File: src/rtl/loop_step_ctl_pkg.sv
// Shared types and constants for the loop step controller.
package loop_step_pkg;

  localparam int DIGIT_W        = 4;
  localparam int DIGITS_DEFAULT = 3;

  typedef enum logic [1:0] {
    ST_IDLE = 2'd0,
    ST_RUN  = 2'd1,
    ST_DONE = 2'd2
  } state_t;

  // Debug view: FSM state plus the borrow out of the MSB digit
  // (high when a decrement wraps the whole count from zero).
  typedef struct packed {
    state_t state;
    logic   wrap;
  } dbg_t;

endpackage

File: src/rtl/loop_step_ctl_if.sv
// Start/step/done handshake between a loop consumer and loop_step_ctl.
//
// Handshake: START is a level request sampled on every rising edge and
// accepted only while BUSY is low; COUNT is captured on that same edge.
// STEP is a level request sampled on every rising edge and consumed only
// while the loop is running; each sampled-high STEP is one iteration.
// ABORT is sampled on every edge and wins over STEP. DONE is a one-cycle
// pulse; there is no back-pressure on DONE.
interface loop_step_ctl_if
  import loop_step_pkg::*;
#(
  parameter int DIGITS = DIGITS_DEFAULT
);
  localparam int W = DIGIT_W * DIGITS;

  logic         START;
  logic [0:W-1] COUNT;
  logic         STEP;
  logic         ABORT;
  logic         BUSY;
  logic         LAST;
  logic         DONE;
  logic [0:W-1] REMAIN;

  // Consumer side: issues requests, observes status.
  modport master (
    output START, COUNT, STEP, ABORT,
    input  BUSY, LAST, DONE, REMAIN
  );

  // Controller side.
  modport slave (
    input  START, COUNT, STEP, ABORT,
    output BUSY, LAST, DONE, REMAIN
  );
endinterface

File: src/rtl/loop_step_ctl_digit.sv
// One 4-bit down-counting slice: load, decrement on borrow-in, hold,
// zero detect and ripple borrow-out.
module loop_digit
  import loop_step_pkg::*;
(
  input  logic               clk,
  input  logic               rst_n,
  input  logic               load,
  input  logic [DIGIT_W-1:0] load_val,
  input  logic               bin,
  output logic [DIGIT_W-1:0] q,
  output logic               zero,
  output logic               bout
);

  logic [DIGIT_W-1:0] q_q;
  logic [DIGIT_W-1:0] q_d;

  // Next value: load wins, otherwise decrement when borrowed from.
  always_comb begin
    q_d = q_q;
    if (load) begin
      q_d = load_val;
    end else if (bin) begin
      q_d = q_q - {{(DIGIT_W-1){1'b0}}, 1'b1};
    end
  end

  // Digit register.
  always_ff @(posedge clk or negedge rst_n) begin
    if (!rst_n) begin
      q_q <= '0;
    end else begin
      q_q <= q_d;
    end
  end

  assign q    = q_q;
  assign zero = (q_q == '0);
  // A zero digit passes the borrow on to the next more significant digit.
  assign bout = bin & zero;

endmodule

File: src/rtl/loop_step_ctl.sv
// Iteration-count controller: loads a count on START, decrements once per
// STEP through a cascade of 4-bit digits with a ripple borrow chain, and
// pulses DONE when the last iteration is consumed.
//
// Optional feature macro: LOOP_STEP_CTL_ZERO_SKIP_EN
//   defined   - START with COUNT == 0 goes straight to DONE.
//   undefined - COUNT == 0 means 2^W iterations.
module loop_step_ctl
  import loop_step_pkg::*;
#(
  parameter int DIGITS = DIGITS_DEFAULT
)(
  input  logic            CLK,
  input  logic            RESET_N,
  loop_step_ctl_if.slave  bus,
  output dbg_t            dbg
);

  localparam int W = DIGIT_W * DIGITS;

  state_t state_q;
  state_t state_d;

  logic               load;
  logic               dec_en;
  logic               count_zero;
  logic               rem_one;
  logic               upper_zero;
  logic [0:W-1]       remain_w;
  logic [DIGITS-1:0]  dig_zero;
  logic [DIGIT_W-1:0] dig_val [DIGITS];
  // borrow[i+1] feeds digit i; borrow[DIGITS] is the step enable and
  // borrow[0] is the borrow out of the MSB digit.
  logic [DIGITS:0]    borrow;

  assign count_zero     = (bus.COUNT == '0);
  assign borrow[DIGITS] = dec_en;

  // Digit 0 is the MSB (leftmost bits of COUNT); digit DIGITS-1 is the LSB.
  for (genvar i = 0; i < DIGITS; i++) begin : g_digit
    loop_digit u_digit (
      .clk      (CLK),
      .rst_n    (RESET_N),
      .load     (load),
      .load_val (bus.COUNT[DIGIT_W*i +: DIGIT_W]),
      .bin      (borrow[i+1]),
      .q        (dig_val[i]),
      .zero     (dig_zero[i]),
      .bout     (borrow[i])
    );
  end

  // Assemble REMAIN and detect REMAIN == 1 from the digit outputs.
  always_comb begin
    remain_w   = '0;
    upper_zero = 1'b1;
    for (int i = 0; i < DIGITS; i++) begin
      remain_w[DIGIT_W*i +: DIGIT_W] = dig_val[i];
    end
    for (int i = 0; i < DIGITS - 1; i++) begin
      upper_zero = upper_zero & dig_zero[i];
    end
    rem_one = upper_zero && (dig_val[DIGITS-1] == {{(DIGIT_W-1){1'b0}}, 1'b1});
  end

  // Next-state and datapath controls.
  always_comb begin
    state_d = state_q;
    load    = 1'b0;
    dec_en  = 1'b0;
    case (state_q)
      ST_IDLE: begin
        if (bus.START) begin
          load = 1'b1;
`ifdef LOOP_STEP_CTL_ZERO_SKIP_EN
          state_d = count_zero ? ST_DONE : ST_RUN;
`else
          // A zero count runs the full 2^W iterations via wrap-around.
          state_d = ST_RUN;
`endif
        end
      end
      ST_RUN: begin
        if (bus.ABORT) begin
          // REMAIN stays frozen; no DONE for an aborted loop.
          state_d = ST_IDLE;
        end else if (bus.STEP) begin
          dec_en = 1'b1;
          if (rem_one) begin
            state_d = ST_DONE;
          end
        end
      end
      ST_DONE: begin
        // Completion is already committed: ABORT and STEP are ignored.
        state_d = ST_IDLE;
      end
      default: begin
        state_d = ST_IDLE;
      end
    endcase
  end

  // FSM state register.
  always_ff @(posedge CLK or negedge RESET_N) begin
    if (!RESET_N) begin
      state_q <= ST_IDLE;
    end else begin
      state_q <= state_d;
    end
  end

`ifndef LOOP_STEP_CTL_ZERO_SKIP_EN
  // count_zero only steers the FSM when zero-skip is built in.
  logic unused_count_zero;
  assign unused_count_zero = count_zero;
`endif

  assign bus.BUSY   = (state_q != ST_IDLE);
  assign bus.DONE   = (state_q == ST_DONE);
  assign bus.LAST   = (state_q == ST_RUN) && rem_one;
  assign bus.REMAIN = remain_w;

  assign dbg.state = state_q;
  assign dbg.wrap  = borrow[0];

endmodule
File: src/flat_wrapper.sv
// flat-port wrapper written by rule: the top's interface ports become plain ports
module loop_step_ctl_flat import loop_step_pkg::*;
#(
  parameter int DIGITS = DIGITS_DEFAULT
)
  (CLK, RESET_N, dbg, bus_START, bus_COUNT, bus_STEP, bus_ABORT, bus_BUSY, bus_LAST, bus_DONE, bus_REMAIN);
  loop_step_ctl_if #(.DIGITS(DIGITS)) bus_i ();
  input  logic CLK;
  input  logic RESET_N;
  output dbg_t dbg;
  input wire logic [$bits(bus_i.START)-1:0] bus_START;
  input wire logic [$bits(bus_i.COUNT)-1:0] bus_COUNT;
  input wire logic [$bits(bus_i.STEP)-1:0] bus_STEP;
  input wire logic [$bits(bus_i.ABORT)-1:0] bus_ABORT;
  output wire logic [$bits(bus_i.BUSY)-1:0] bus_BUSY;
  output wire logic [$bits(bus_i.LAST)-1:0] bus_LAST;
  output wire logic [$bits(bus_i.DONE)-1:0] bus_DONE;
  output wire logic [$bits(bus_i.REMAIN)-1:0] bus_REMAIN;
  assign bus_i.START = bus_START;
  assign bus_i.COUNT = bus_COUNT;
  assign bus_i.STEP = bus_STEP;
  assign bus_i.ABORT = bus_ABORT;
  assign bus_BUSY = bus_i.BUSY;
  assign bus_LAST = bus_i.LAST;
  assign bus_DONE = bus_i.DONE;
  assign bus_REMAIN = bus_i.REMAIN;
  loop_step_ctl #(.DIGITS(DIGITS)) u_core (.CLK(CLK), .RESET_N(RESET_N), .bus(bus_i), .dbg(dbg));
endmodule
File: config.mk
export PLATFORM = ihp-sg13g2
export DESIGN_NAME = loop_step_ctl_flat
export DESIGN_NICKNAME = d
export VERILOG_FILES = /design/src/rtl/loop_step_ctl_pkg.sv /design/src/rtl/loop_step_ctl_if.sv /design/src/rtl/loop_step_ctl_digit.sv /design/src/rtl/loop_step_ctl.sv /design/src/flat_wrapper.sv
export SDC_FILE = /design/constraint.sdc
export NUM_CORES = 1
export LEC_CHECK = 0
export BUFFER_PORTS_ARGS = -buffer_cell sg13g2_buf_2
export CAP_MARGIN = 20
export CORE_AREA = 18 18 81 84
export DETAILED_ROUTE_END_ITERATION = 8
export DIE_AREA = 0 0 99 102
export GPL_TIMING_DRIVEN = 0
export PLACE_DENSITY = 0.79
export SYNTH_ARGS = -nofsm -noshare
export SYNTH_HDL_FRONTEND = slang
export SYNTH_HIERARCHICAL = 1
export SYNTH_SLANG_ARGS = --single-unit
File: constraint.sdc
create_clock -name CLK -period 1.2 [get_ports CLK]
set_input_delay 0 -clock CLK [delete_from_list [all_inputs] [get_ports CLK]]
set_output_delay 0 -clock CLK [all_outputs]
set_load 0.02 [all_outputs]
# --- Word-level counts from Yosys, hierarchy flattened ---
# Cells that the tools add are included.
totals:
  ff_bits: 14
  input_bits: 17
  out_inout_bits: 18
  elab_cells: 44
op_classes:
  add_sub_neg: 3
  n_eq_ne: 6
  muxes: 16
  n_bitwise: 4
  n_reduce_logical: 11
ops:
  columns: ["operator", "count"]
  rows:
  - ["4-bit two-way mux", 6]
  - ["4-bit logical NOT", 3]
  - ["4-bit by 1-bit subtractor with 4-bit output (second input constant)", 3]
  - ["2-bit two-way mux", 4]
  - ["2-bit nonzero test", 4]
  - ["1-bit two-way mux", 5]
  - ["1-bit bitwise AND", 4]
  - ["4-bit by 1-bit equality test with 1-bit output (second input constant)", 1]
  - ["2-bit case mux with 2 select lines", 1]
  - ["3-bit by 2-bit inequality test with 1-bit output (second input constant)", 1]
  - ["3-bit inequality test (second input constant)", 1]
  - ["3-bit AND reduction", 1]
  - ["2-bit by 1-bit equality test with 1-bit output (second input constant)", 1]
  - ["2-bit equality test (second input constant)", 1]
  - ["1-bit logical AND", 2]
  - ["2-bit logical NOT", 1]
  - ["2-bit inequality test (second input constant)", 1]

# --- Logic depth before layout (Yosys ltp) ---
# Gate-level depths: netlist of the first run.
logic_depth:
  word_depth: 7
  mapped_depth: 7
  mapped_depth_nobuf: 7

# --- Modules after synthesis ---
# Netlist of the first run, hierarchy kept.
by_module_without_submodules:
  columns: ["mod", "n_inst", "cells_per_inst", "area_per_inst_um2", "seq_area_each_um2"]
  rows:
  - ["loop_digit", 3, 26, 422.8, 196.0]
  - ["loop_step_ctl", 1, 19, 259.4, 98.0]

# --- Worst setup path before layout of the first run ---
# No wires, ideal clock.
synth_timing:
  kind: "flip-flop to flip-flop"
  start: "register u_core.state_q[0]"
  end: "register u_core.g_digit[0].u_digit.q_q[2]"
  setup_time_ns: 0.119
  t_arrival_ns: 1.123
  required_time_ns: 1.081
  setup_slack_ns: -0.042
  stages_incl_launch_ff: 8
  path_buffers: 0
  period_less_slack_ns: 1.242
  cell_sequence: "dfrbpq_1 > nor2b_2 > and2_1 > and2_1 > and2_1 > nand2b_1 > or4_1 > nand3_1"
synth_between:
  elab_chain_len: 5
  word_cells_on_any_way: 8
  classes_between: "eq/ne (1); mux (3); bitwise (2); reduce/logical (2)"
synth_lines:
  columns: ["item", "line", "rtl"]
  rows:
  - ["from (decl)", "loop_step_ctl.sv:21", "state_t state_q;"]
  - ["from (signal assigned)", "loop_step_ctl.sv:109", "state_q <= state_d;"]
  - ["2-bit by 1-bit equality test with 1-bit output", "loop_step_ctl.sv:71", "case (state_q)"]
  - ["1-bit two-way mux", "loop_step_ctl.sv:71", null]
  - ["net u_core.borrow[3]", "loop_step_ctl.sv:34", "logic [DIGITS:0] borrow;"]
  - ["1-bit bitwise AND", "loop_step_ctl_digit.sv:41", "assign bout = bin & zero;"]
  - ["net u_core.borrow[2]", "loop_step_ctl.sv:34", null]
  - ["1-bit bitwise AND", "loop_step_ctl_digit.sv:41", null]
  - ["net u_core.borrow[1]", "loop_step_ctl.sv:34", null]
  - ["2-bit nonzero test (no source line)", null, null]
  - ["to (signal assigned)", "loop_step_ctl_digit.sv:34", "q_q <= q_d;"]
  - ["to (decl)", "loop_step_ctl_digit.sv:16", "logic [DIGIT_W-1:0] q_q;"]
# The timed path passes the listed nets, and every way through them passes these cells.
# A chain may end at the register's enable or synchronous reset.

# --- Final worst setup path of the first run ---
layout_timing:
  start: "register u_core.g_digit[2].u_digit.q_q[1]"
  end: "register u_core.g_digit[1].u_digit.q_q[2]"
layout_between:
  elab_chain_len: 3
layout_lines:
  columns: ["item", "line", "rtl"]
  rows:
  - ["from (decl)", "loop_step_ctl_digit.sv:16", null]
  - ["from (signal assigned)", "loop_step_ctl_digit.sv:34", null]
  - ["4-bit logical NOT", "loop_step_ctl_digit.sv:39", "assign zero = (q_q == '0);"]
  - ["net u_core.dig_zero[2]", "loop_step_ctl.sv:30", "logic [DIGITS-1:0] dig_zero;"]
  - ["1-bit bitwise AND", "loop_step_ctl_digit.sv:41", null]
  - ["net u_core.borrow[2]", "loop_step_ctl.sv:34", null]
  - ["2-bit nonzero test (no source line)", null, null]
  - ["to (signal assigned)", "loop_step_ctl_digit.sv:34", null]
  - ["to (decl)", "loop_step_ctl_digit.sv:16", null]
# The timed path passes the listed nets, and every way through them passes these cells.

==> results of run 1 <==
state kept, by name (all words and copies together) (netlist names):
name,flops
u_core/state_q,2
u_core/g_digit.u_digit/q,12
final cells by class:
class,instances,area [um2]
buffer,4,50.8
clock buffer,4,34.5
fill,239,1840
inverter,1,5.44
multi-input combinational,78,791
sequential,14,704
timing repair buffer,59,586
metrics by stage:
step / TNS, ns / cells / worst slack, ns / utilization (%) / area [um2]
2_1_floorplan: 0 / 97 / 0.0280 / - / 1530
3_5_place_dp: -0.0659 / 136 / -0.0336 / 46.8 / 1880
5_1_grt: -0.00290 / 160 / -0.00290 / 54.2 / 2170
3_3_place_gp: -0.00347 / 131 / -0.00347 / 45.9 / 1840
6_report: 0 / 160 / 0.0674 / 54.2 / 2170
4_1_cts: 0 / 156 / 0.0187 / 53.0 / 2130
worst max-delay path, delay by kind of cell (launching register included):
| kind | cells | cell delay, ns |
|---|---|---|
| buffers and inverters | 1 | 0.11 |
| DFF | 1 | 0.22 |
| and+or+nand+nor | 6 | 0.70 |
kinds of logic after synthesis:
logic type	count (synthesis)	share of synthesized area, %
buffers and inverters	5	3.68
and+or+nand+nor	58	36.6
DFF	14	44.9
AOI/OAI and AO/OA	14	9.14
xor gates and xnor gates	6	5.70
layout by cell type, fill, tap and decap left out, types with 4 or more instances in the layout:
cell type / n
buf_2: 40
dlygate4sd3_1: 10
nand2_1: 13
dfrbpq_2: 10
nor2b_2: 4
nand3_1: 9
dfrbpq_1: 4
o21ai_1: 10
nand2b_1: 8
nor2b_1: 5
nor2_1: 5
and2_1: 4
buf_1: 14
power by group:
part	internal [mW]	switching, mW
logic	0.352	0.346
registers	0.872	0.118
clock network	0.0598	0.100
total	1.28	0.564
worst paths after layout:
path | depth (start not counted) | endpoint
min reg2reg | 2 | u_core/g_digit[1].u_digit/q[0]$_DFFE_PN0P_
max in group asynchronous | 2 | u_core/g_digit[1].u_digit/q[3]$_DFFE_PN0P_
max reg2reg | 7 | u_core/g_digit[1].u_digit/q[2]$_DFFE_PN0P_
min in group asynchronous | 2 | u_core/state_q[0]$_DFFE_PN0P_
min | 3 | u_core/g_digit[1].u_digit/q[3]$_DFFE_PN0P_
max | 7 | u_core/g_digit[1].u_digit/q[2]$_DFFE_PN0P_
repair_timing:
action                                 in CTS  in global routing
setup buffers                               6                  4
pin swaps                                   2                  3
setup endpoints to repair                   3                  8
endpoints found under the hold margin      10                  0
cloned                                      0                  0
hold buffers                               10                  0
resized for setup                           4                  9
per-layer routing:
metal	up-vias	part of all wire [%]	track usage, %
Metal1	463	-	-
Metal5	-	0	0
Metal3	21	41	7.21
Metal2	357	56	12.6
Metal4	0	2.5	0
==> impl_metrics.py, run 1 <==
metrics = {
    "clock_network": {
        "cts_root_buffer": "buf_2",
        "cts_tree": "done",
        "path_clk_slew_ns": 0.08,
        "ctsLongestPathBuffers": 2,
        "insertion_delay_ns": 0.18,
        "htree_levels": 1,
        "clock_sinks": 14,
        "cts_buffers": 3,
    },
    "critical_path": {
        "crit_path_start_kind": "register",
        "cp_slowest_cell": "dfrbpq_2",
        "cp.required_ns": 1.27,
        "cp.arrival_ns": 1.20,
        "crit_type": "reg -> reg",
        "crit_chain": "nor3_2 > nor2b_2 > and2_2 > buf_1 > nand2b_1 > or4_1 > nand3_1",
        "reg2reg_from": "u_core/g_digit[2].u_digit/q[1]$_DFFE_PN0P_",
        "worstPathMaxFanout": 4,
        "endpoint_kind": "register",
        "crit_path_max_incr_delay_ns": 0.22,
        "worst-r2r-setup-slack_ns": 0.07,
        "startpoint": "u_core/g_digit[2].u_digit/q[1]$_DFFE_PN0P_",
    },
    "sta": {
        "fin_crit_sh_pct": 94.4,
        "drv_slew": 0,
        "timing.final.hold_violations": 0,
        "clock_skew_ns": 0.000444,
        "period_minus_slack_ns": 1.13,
        "tightest_slew_ns": 0.229,
        "fanout_violations": 0,
        "setup_viol": 0,
        "maxSlewHeadroom_pct": 90.8,
        "max_freq_mhz": 883,
        "holdWs_ns": 0.00325,
    },
    "placed_design": {
        "dp_hpwl_um": 2570,
        "place.gp.congestion": 0.468,
        "io_buffers": 34,
    },
    "detailed_routing": {
        "drt-vias-per-instance": 5.26,
        "route.vias.total": 841,
        "firstDrtPassIters": 4,
        "dr_wl_metal4_um": 88,
        "ant_nets": 0,
        "wl_metal2_um": 1940,
        "drt-wirelength-per-cell_um": 21.6,
        "drc": 0,
        "metal3_length_um": 1430,
        "drtIter0Drc": 54,
        "drt_wl_total_um": 3460,
    },
    "global_routing": {
        "grt_pass1_wl_um": 5410,
        "antenna_found_initial": 0,
        "grt_pass1_vias": 841,
        "grt_max_degree": 9,
        "grt_usage_pct": 4.81,
        "grt_overflow": 0,
    },
    "floorplan": {
        "ios": 35,
        "core-area_um2": 4010,
        "die_y_um": 102,
        "tapCellCount": 0,
        "fp.dieW_um": 99,
        "fp-row-count": 17,
        "initial_core_util_pct": 38.1,
        "dieArea_um2": 10100,
    },
    "pwr": {
        "power_mw": 1.85,
        "ir_drop_mv": 11.9,
        "leakagePower_nw": 128,
        "p_per_area_nw_per_um2": 851,
    },
    "finish": {
        "final_nets": 178,
        "drive_above_1_share_pct": 40.0,
        "diodes": 0,
        "synthToLayoutAreaGrowth_pct": 42.2,
    },
    "synthesis": {
        "syn_area_per_cell_um2": 15.7,
        "yosys_most_used_dff": "dfrbpq_1",
        "synth_warnings": 7,
        "ys_seq_area_share_pct": 44.9,
        "ys_ff_latch": 14,
        "synth_top_area_cell": "dfrbpq_1",
        "yosysMostFrequentCell": "dfrbpq_1",
        "synth_area_leaders": "dfrbpq_1 (45%), nand2_1 (6.2%), o21ai_1 (5.9%)",
        "postSynthCellCount": 97,
        "syn-cell-area_um2": 1530,
        "synth_common_cells": "dfrbpq_1 (14), nand2_1 (13), o21ai_1 (10)",
        "synth_top_area_share_pct": 44.9,
        "yosysUniqueCellTypes": 19,
        "synth.net_count": 114,
    },
    "worst_hold_path": {
        "hold_path_class": "in -> reg",
        "min-delay-start": "bus_COUNT[7]",
    },
    "flow_run": {
        "maxCapViolations": 0,
    },
    "status": {
        "status": "completed",
    },
}
Power figures use the tool's default switching activity.
==> run 2: changes to the inputs <==
--- a/config.mk
+++ b/config.mk
@@ -5,13 +5,14 @@
 export SDC_FILE = /design/constraint.sdc
 export NUM_CORES = 1
 export LEC_CHECK = 0
-export BUFFER_PORTS_ARGS = -buffer_cell sg13g2_buf_2
+export BUFFER_PORTS_ARGS = -buffer_cell sg13g2_buf_4
 export CAP_MARGIN = 20
-export CORE_AREA = 18 18 81 84
+export CELL_PAD_IN_SITES_DETAIL_PLACEMENT = 1
+export CELL_PAD_IN_SITES_GLOBAL_PLACEMENT = 2
+export CORE_UTILIZATION = 27
 export DETAILED_ROUTE_END_ITERATION = 8
-export DIE_AREA = 0 0 99 102
 export GPL_TIMING_DRIVEN = 0
-export PLACE_DENSITY = 0.79
+export PLACE_DENSITY = 0.86
 export SYNTH_ARGS = -nofsm -noshare
 export SYNTH_HDL_FRONTEND = slang
 export SYNTH_HIERARCHICAL = 1
==> run 2 against run 1 <==
  * Die area rose by 20%
  * Utilization fell by 10 points
  * Clock power grew 25%
  * Total power increased by 9.2%
  * Largest cell class is now non-clock buffers
==> impl_metrics.py, run 2 (same netlist as run 1, synthesis figures left out) <==
metrics = {
    "status": {
        "status": "completed",
    },
    "finish": {
        "drive_above_1_share_pct": 38.9,
        "final_common_cell": "buf_4",
        "diodes": 0,
        "final_nets": 180,
        "final_cell_mix": "buf_4 (39), buf_1 (18), nand2_1 (13), o21ai_1 (10), nand3_1 (9)",
        "synthToLayoutAreaGrowth_pct": 55.2,
        "final_util_pct": 44.1,
        "largest_register_ffs": 12,
    },
    "detailed_routing": {
        "drt_wl_total_um": 3760,
        "wl_metal2_um": 2170,
        "drt-vias-per-instance": 5.33,
        "drt-wirelength-per-cell_um": 23.2,
        "drtIter0Drc": 35,
        "drc": 0,
        "ant_nets": 0,
        "dr_wl_metal4_um": 44,
        "firstDrtPassIters": 4,
        "metal3_length_um": 1540,
        "route.vias.total": 863,
    },
    "worst_hold_path": {
        "hold_depth": 3,
        "min-delay-start": "bus_COUNT[0]",
        "whs_endpoint": "u_core/g_digit[2].u_digit/q[0]$_DFFE_PN0P_",
        "hold_path_class": "in -> reg",
    },
    "floorplan": {
        "fp-row-count": 19,
        "tapCellCount": 0,
        "ios": 35,
        "initial_core_util_pct": 28.4,
        "dieArea_um2": 12100,
        "fp.dieW_um": 110,
        "die_y_um": 110,
        "core-area_um2": 5380,
    },
    "critical_path": {
        "crit_path_max_incr_delay_ns": 0.21,
        "cp_slowest_cell": "dfrbpq_2",
        "endpoint_kind": "output port",
        "worst-r2r-setup-slack_ns": 0.04,
        "reg2reg_depth": 7,
        "cp.arrival_ns": 1.18,
        "r2r-end": "u_core/g_digit[0].u_digit/q[1]$_DFFE_PN0P_",
        "reg2reg_from": "u_core/state_q[0]$_DFFE_PN0P_",
        "worst_path_most_repeated_cell": "and2_2",
        "cp.required_ns": 1.20,
        "crit_path_start_kind": "register",
        "worstPathMaxFanout": 5,
        "crit_type": "reg -> out",
        "crit_chain": "nor2b_2 > and2_2 > and2_2 > and2_2 > and2_1 > buf_2 > buf_8",
    },
    "sta": {
        "fin_crit_sh_pct": 97.9,
        "period_minus_slack_ns": 1.18,
        "timing.final.hold_violations": 0,
        "timing.setup.tns_ns": 0,
        "setup_viol": 0,
        "fanout_violations": 0,
        "rsz0062_at_grt": "yes",
        "clock_skew_ns": 0.00358,
        "maxSlewHeadroom_pct": 91.0,
        "max_freq_mhz": 851,
        "finalWorstSetupSlack_ns": 0.0246,
        "drv_slew": 0,
        "tightest_slew_ns": 0.226,
    },
    "clock_network": {
        "cts_buffers": 3,
        "ctsLongestPathBuffers": 2,
        "insertion_delay_ns": 0.18,
        "cts_root_buffer": "buf_4",
        "clock_sinks": 14,
        "cts_tree": "done",
        "htree_levels": 1,
        "path_clk_slew_ns": 0.05,
    },
    "pwr": {
        "power_mw": 2.02,
        "p_per_area_nw_per_um2": 851,
        "leakagePower_nw": 190,
        "ir_drop_mv": 6.08,
    },
    "placed_design": {
        "io_buffers": 34,
        "post-place-ws_ns": -0.0634,
        "place.gp.congestion": 0.492,
        "dp_hpwl_um": 2920,
    },
    "global_routing": {
        "grt_usage_pct": 4.06,
        "grt_overflow": 0,
        "grt_max_degree": 9,
        "grt_pass1_vias": 852,
        "antenna_found_initial": 0,
        "grt_pass1_wl_um": 5470,
    },
    "flow_run": {
        "maxCapViolations": 0,
    },
}
[run 2: changes by cell type in the layout (fill, tap and decap cells not counted), sizes merged]
cell	change
buf	+5
dlygate4sd3	-3
[run 2: area by class of cell]
type                       count  area, um2
fill                         386       3010
timing repair buffer          61        767
multi-input combinational     78        797
clock buffer                   4       50.8
buffer                         4       52.6
sequential                    14        699
inverter                       1       5.44
[run 2: what timing repair did]
action / in CTS / in global routing
endpoints found under the setup margin: 3 / 8
hold endpoints to repair: 7 / 0
setup buffers: 2 / 13
pin swaps: 2 / 5
gates resized for setup: 3 / 10
hold buffers: 7 / 0
[run 2: worst max-delay path by stage]
stage	slack, ns	cells after the start	start	to
2_1_floorplan	0.03	7	u_core/g_digit[2].u_digit/q[0]$_DFFE_PN0P_	u_core/g_digit[0].u_digit/q[2]$_DFFE_PN0P_
3_3_place_gp	-0.03	7	u_core/g_digit[2].u_digit/q[2]$_DFFE_PN0P_	u_core/g_digit[0].u_digit/q[2]$_DFFE_PN0P_
3_5_place_dp	-0.06	7	u_core/g_digit[2].u_digit/q[2]$_DFFE_PN0P_	u_core/g_digit[0].u_digit/q[1]$_DFFE_PN0P_
4_1_cts	0.003	7	u_core/state_q[0]$_DFFE_PN0P_	u_core/g_digit[0].u_digit/q[1]$_DFFE_PN0P_
5_1_grt	-0.05	7	u_core/state_q[0]$_DFFE_PN0P_	dbg[0]
6_report	0.02	7	u_core/state_q[0]$_DFFE_PN0P_	dbg[0]
[run 2: routing by layer]
layer / vias to the layer above / part of all wire (%) / track usage [%]
Metal1: 470 / - / -
Metal2: 379 / 58 / 10.5
Metal3: 14 / 41 / 6.28
Metal4: 0 / 1.2 / 0
Metal5: - / 0 / 0
[run 2: stage by stage]
stage	cells	hold slack [ns]	cell area [um2]
CTS	149	0.00329	2250
detailed placement	136	0.169	2060
global route	162	0.00705	2370
global placement	131	0.168	2030
floorplan	97	0.0970	1530
finish	162	0.00325	2370
[run 2: report_power, final]
group	switching [mW]	internal [mW]
Combinational	0.356	0.457
Sequential	0.133	0.871
Clock	0.0986	0.102
Total	0.588	1.43
[run 2: critical path, delay by kind of cell, from the launching register on]
kind,cells,cell delay [ns]
DFF,1,0.21
buffers and inverters,2,0.15
and+or+nand+nor,5,0.64
==> run 3: changes to the inputs <==
--- a/config.mk
+++ b/config.mk
@@ -5,6 +5,7 @@
 export SDC_FILE = /design/constraint.sdc
 export NUM_CORES = 1
 export LEC_CHECK = 0
+export ABC_AREA = 1
 export BUFFER_PORTS_ARGS = -buffer_cell sg13g2_buf_4
 export CAP_MARGIN = 20
 export CELL_PAD_IN_SITES_DETAIL_PLACEMENT = 1
@@ -12,7 +13,7 @@
 export CORE_UTILIZATION = 27
 export DETAILED_ROUTE_END_ITERATION = 8
 export GPL_TIMING_DRIVEN = 0
-export PLACE_DENSITY = 0.86
+export PLACE_DENSITY = 0.88
 export SYNTH_ARGS = -nofsm -noshare
 export SYNTH_HDL_FRONTEND = slang
 export SYNTH_HIERARCHICAL = 1
==> run 3 against run 2 <==
  * Global-route usage up 0.18 points
  * Wire length grew 8.0%
  * Combinational power shrank 36%
  * Largest cell class is now multi-input gates
  * Largest power group unchanged
  * The flow now finishes with violations (setup timing)
  * Flip-flop and latch count stayed put
==> impl_metrics.py, run 3 <==
metrics = {
    "clock_network": {
        "htree_levels": 1,
        "clock_sinks": 14,
        "cts_root_buffer": "buf_4",
        "ctsLongestPathBuffers": 2,
        "path_clk_slew_ns": 0.05,
        "insertion_delay_ns": 0.18,
        "cts_buffers": 3,
        "cts_tree": "done",
    },
    "global_routing": {
        "grt_usage_pct": 4.25,
        "grt_pass1_vias": 908,
        "use_metal4_pct": 0,
        "grt_max_degree": 9,
        "busiest_layer": "Metal2",
        "antenna_found_initial": 0,
        "grt_overflow": 0,
        "grt_use_metal2_pct": 12.0,
        "grt_pass1_wl_um": 5820,
        "grtUsagemetal3_pct": 5.79,
    },
    "critical_path": {
        "worstPathMaxFanout": 3,
        "endpoint_kind": "register",
        "cp.arrival_ns": 1.27,
        "worst_path_most_repeated_cell": "inv_2",
        "path_delay_family": "simple AND/OR/NAND/NOR gates",
        "worst-r2r-setup-slack_ns": -0.009,
        "cp.buffers_inverters": 6,
        "cp_slowest_cell": "dfrbpq_2",
        "crit_chain": "inv_4 > nor3_2 > inv_2 > nor2b_2 > inv_2 > nor2_2 > inv_2 > nor2_2 > inv_2 > nor2_2 > buf_1 > nand2b_1 > nand3_1",
        "crit_path_start_kind": "register",
        "crit_path_max_incr_delay_ns": 0.21,
        "crit_type": "reg -> reg",
        "cp.required_ns": 1.26,
    },
    "pwr": {
        "comb_power_share_pct": 32.5,
        "pwr-share-clk_pct": 12.8,
        "swShare_pct": 29.1,
        "power_mw": 1.61,
        "p_per_area_nw_per_um2": 695,
        "ir_drop_mv": 4.79,
        "p_seq_share_pct": 54.7,
        "switching_power_mw": 0.469,
        "leakagePower_nw": 194,
        "p_int_mw": 1.14,
    },
    "sta": {
        "fanout_violations": 0,
        "setup_viol": 1,
        "tightest_slew_ns": 0.240,
        "finalWorstSetupSlack_ns": -0.00853,
        "timing.setup.tns_ns": -0.00853,
        "max_freq_mhz": 827,
        "rsz0062_at_grt": "yes",
        "clock_skew_ns": 0.000589,
        "holdWs_ns": 0.0123,
        "timing.final.hold_violations": 0,
        "drv_slew": 0,
        "maxSlewHeadroom_pct": 90.4,
        "fin_crit_sh_pct": 101,
        "period_minus_slack_ns": 1.21,
    },
    "worst_hold_path": {
        "hold_path_class": "in -> reg",
    },
    "status": {
        "status": "complete, but fails checks",
        "violations": "setup timing",
    },
    "detailed_routing": {
        "drc": 0,
        "drtIter0Drc": 37,
        "drt-wirelength-per-cell_um": 24.0,
        "route.vias.total": 862,
        "drt-vias-per-instance": 5.10,
        "firstDrtPassIters": 3,
        "drt_wl_total_um": 4060,
        "ant_nets": 0,
    },
    "floorplan": {
        "fp-row-count": 19,
        "fp.dieW_um": 112,
        "initial_core_util_pct": 29.0,
        "tapCellCount": 0,
        "die_y_um": 112,
        "ios": 35,
        "dieArea_um2": 12400,
        "core-area_um2": 5450,
    },
    "finish": {
        "fill_cells": 405,
        "seq_area_um2": 700,
        "synthToLayoutAreaGrowth_pct": 46.6,
        "diodes": 0,
        "final_nets": 187,
        "drive_above_1_share_pct": 45.0,
        "final_cell_mix": "buf_4 (37), nand2_1 (16), buf_1 (15), nand3_1 (13), inv_1 (12)",
        "finish.instance_area_um2": 2320,
        "final_common_cell": "buf_4",
        "multi_input_area_um2": 800,
        "largest_register_ffs": 12,
    },
    "synthesis": {
        "syn-cell-area_um2": 1580,
        "synth_warnings": 7,
        "syn_area_per_cell_um2": 13.8,
        "synth.net_count": 132,
        "postSynthCellCount": 115,
    },
    "placed_design": {
        "dpl_cell_area_um2": 2110,
        "io_buffers": 34,
        "dp_hpwl_um": 2980,
        "place.gp.congestion": 0.470,
    },
    "flow_run": {
        "maxCapViolations": 0,
    },
}
==> run 3: through the flow <==
step                      cells  util (%)  setup WS [ns]
after global placement      149      38.1         -0.180
after floorplan             115         -         0.0118
after CTS                   161      40.6        -0.0293
after global routing        169      42.6         -0.102
after detailed placement    154      38.8         -0.194
final                       169      42.6       -0.00853
==> run 3: what timing repair did <==
item | CTS | global route
hold buffers | 1 | 0
endpoints found under the setup margin | 9 | 14
setup buffers | 2 | 9
pin swaps | 2 | 8
endpoints found under the hold margin | 1 | 0
resized for setup | 6 | 17
==> run 3: worst paths after layout <==
check,startpoint,end,cells past startpoint
worst max-delay path,u_core/state_q[0]$_DFFE_PN0P_,u_core/g_digit[0].u_digit/q[0]$_DFFE_PN0P_,13
worst min-delay path,bus_COUNT[4],u_core/g_digit[1].u_digit/q[0]$_DFFE_PN0P_,3
worst max register to register,u_core/state_q[0]$_DFFE_PN0P_,u_core/g_digit[0].u_digit/q[0]$_DFFE_PN0P_,13
worst min register to register,u_core/g_digit[0].u_digit/q[2]$_DFFE_PN0P_,u_core/g_digit[0].u_digit/q[2]$_DFFE_PN0P_,2
max in group asynchronous,RESET_N,u_core/g_digit[2].u_digit/q[3]$_DFFE_PN0P_,2
min in group asynchronous,RESET_N,u_core/state_q[1]$_DFFE_PN0P_,2
==> run 3: layout make-up <==
cell class,instances,area share (%)
Inverter,19,5.32
Sequential cell,14,30.2
Clock buffer,4,2.19
Timing Repair Buffer,51,27.8
Multi-Input combinational cell,81,34.5
==> run 3: routing by layer <==
| layer | wire length, um | part of all wire (%) |
|---|---|---|
| Metal2 | 2540 | 62 |
| Metal3 | 1520 | 38 |
| Metal4 | 0 | 0 |
| Metal5 | 0 | 0 |
==> run 3: worst reg2reg max path, stage by stage, from the launching register on <==
cell and delay, ns:
dfrbpq_2 0.21, inv_4 0.03, nor3_2 0.11, inv_2 0.05
nor2b_2 0.07, inv_2 0.05, nor2_2 0.08, inv_2 0.05
nor2_2 0.09, inv_2 0.05, nor2_2 0.10, buf_1 0.11
nand2b_1 0.06, nand3_1 0.04
==> run 3: power groups by stage <==
stage | logic, mW | registers (mW) | clock network (mW)
floorplan | 0.220 | 0.912 | 0
global placement | 0.474 | 0.873 | 0
detailed placement | 0.490 | 0.880 | 0
CTS | 0.501 | 0.870 | 0.215
global route | 0.570 | 0.897 | 0.232
finish | 0.523 | 0.881 | 0.207
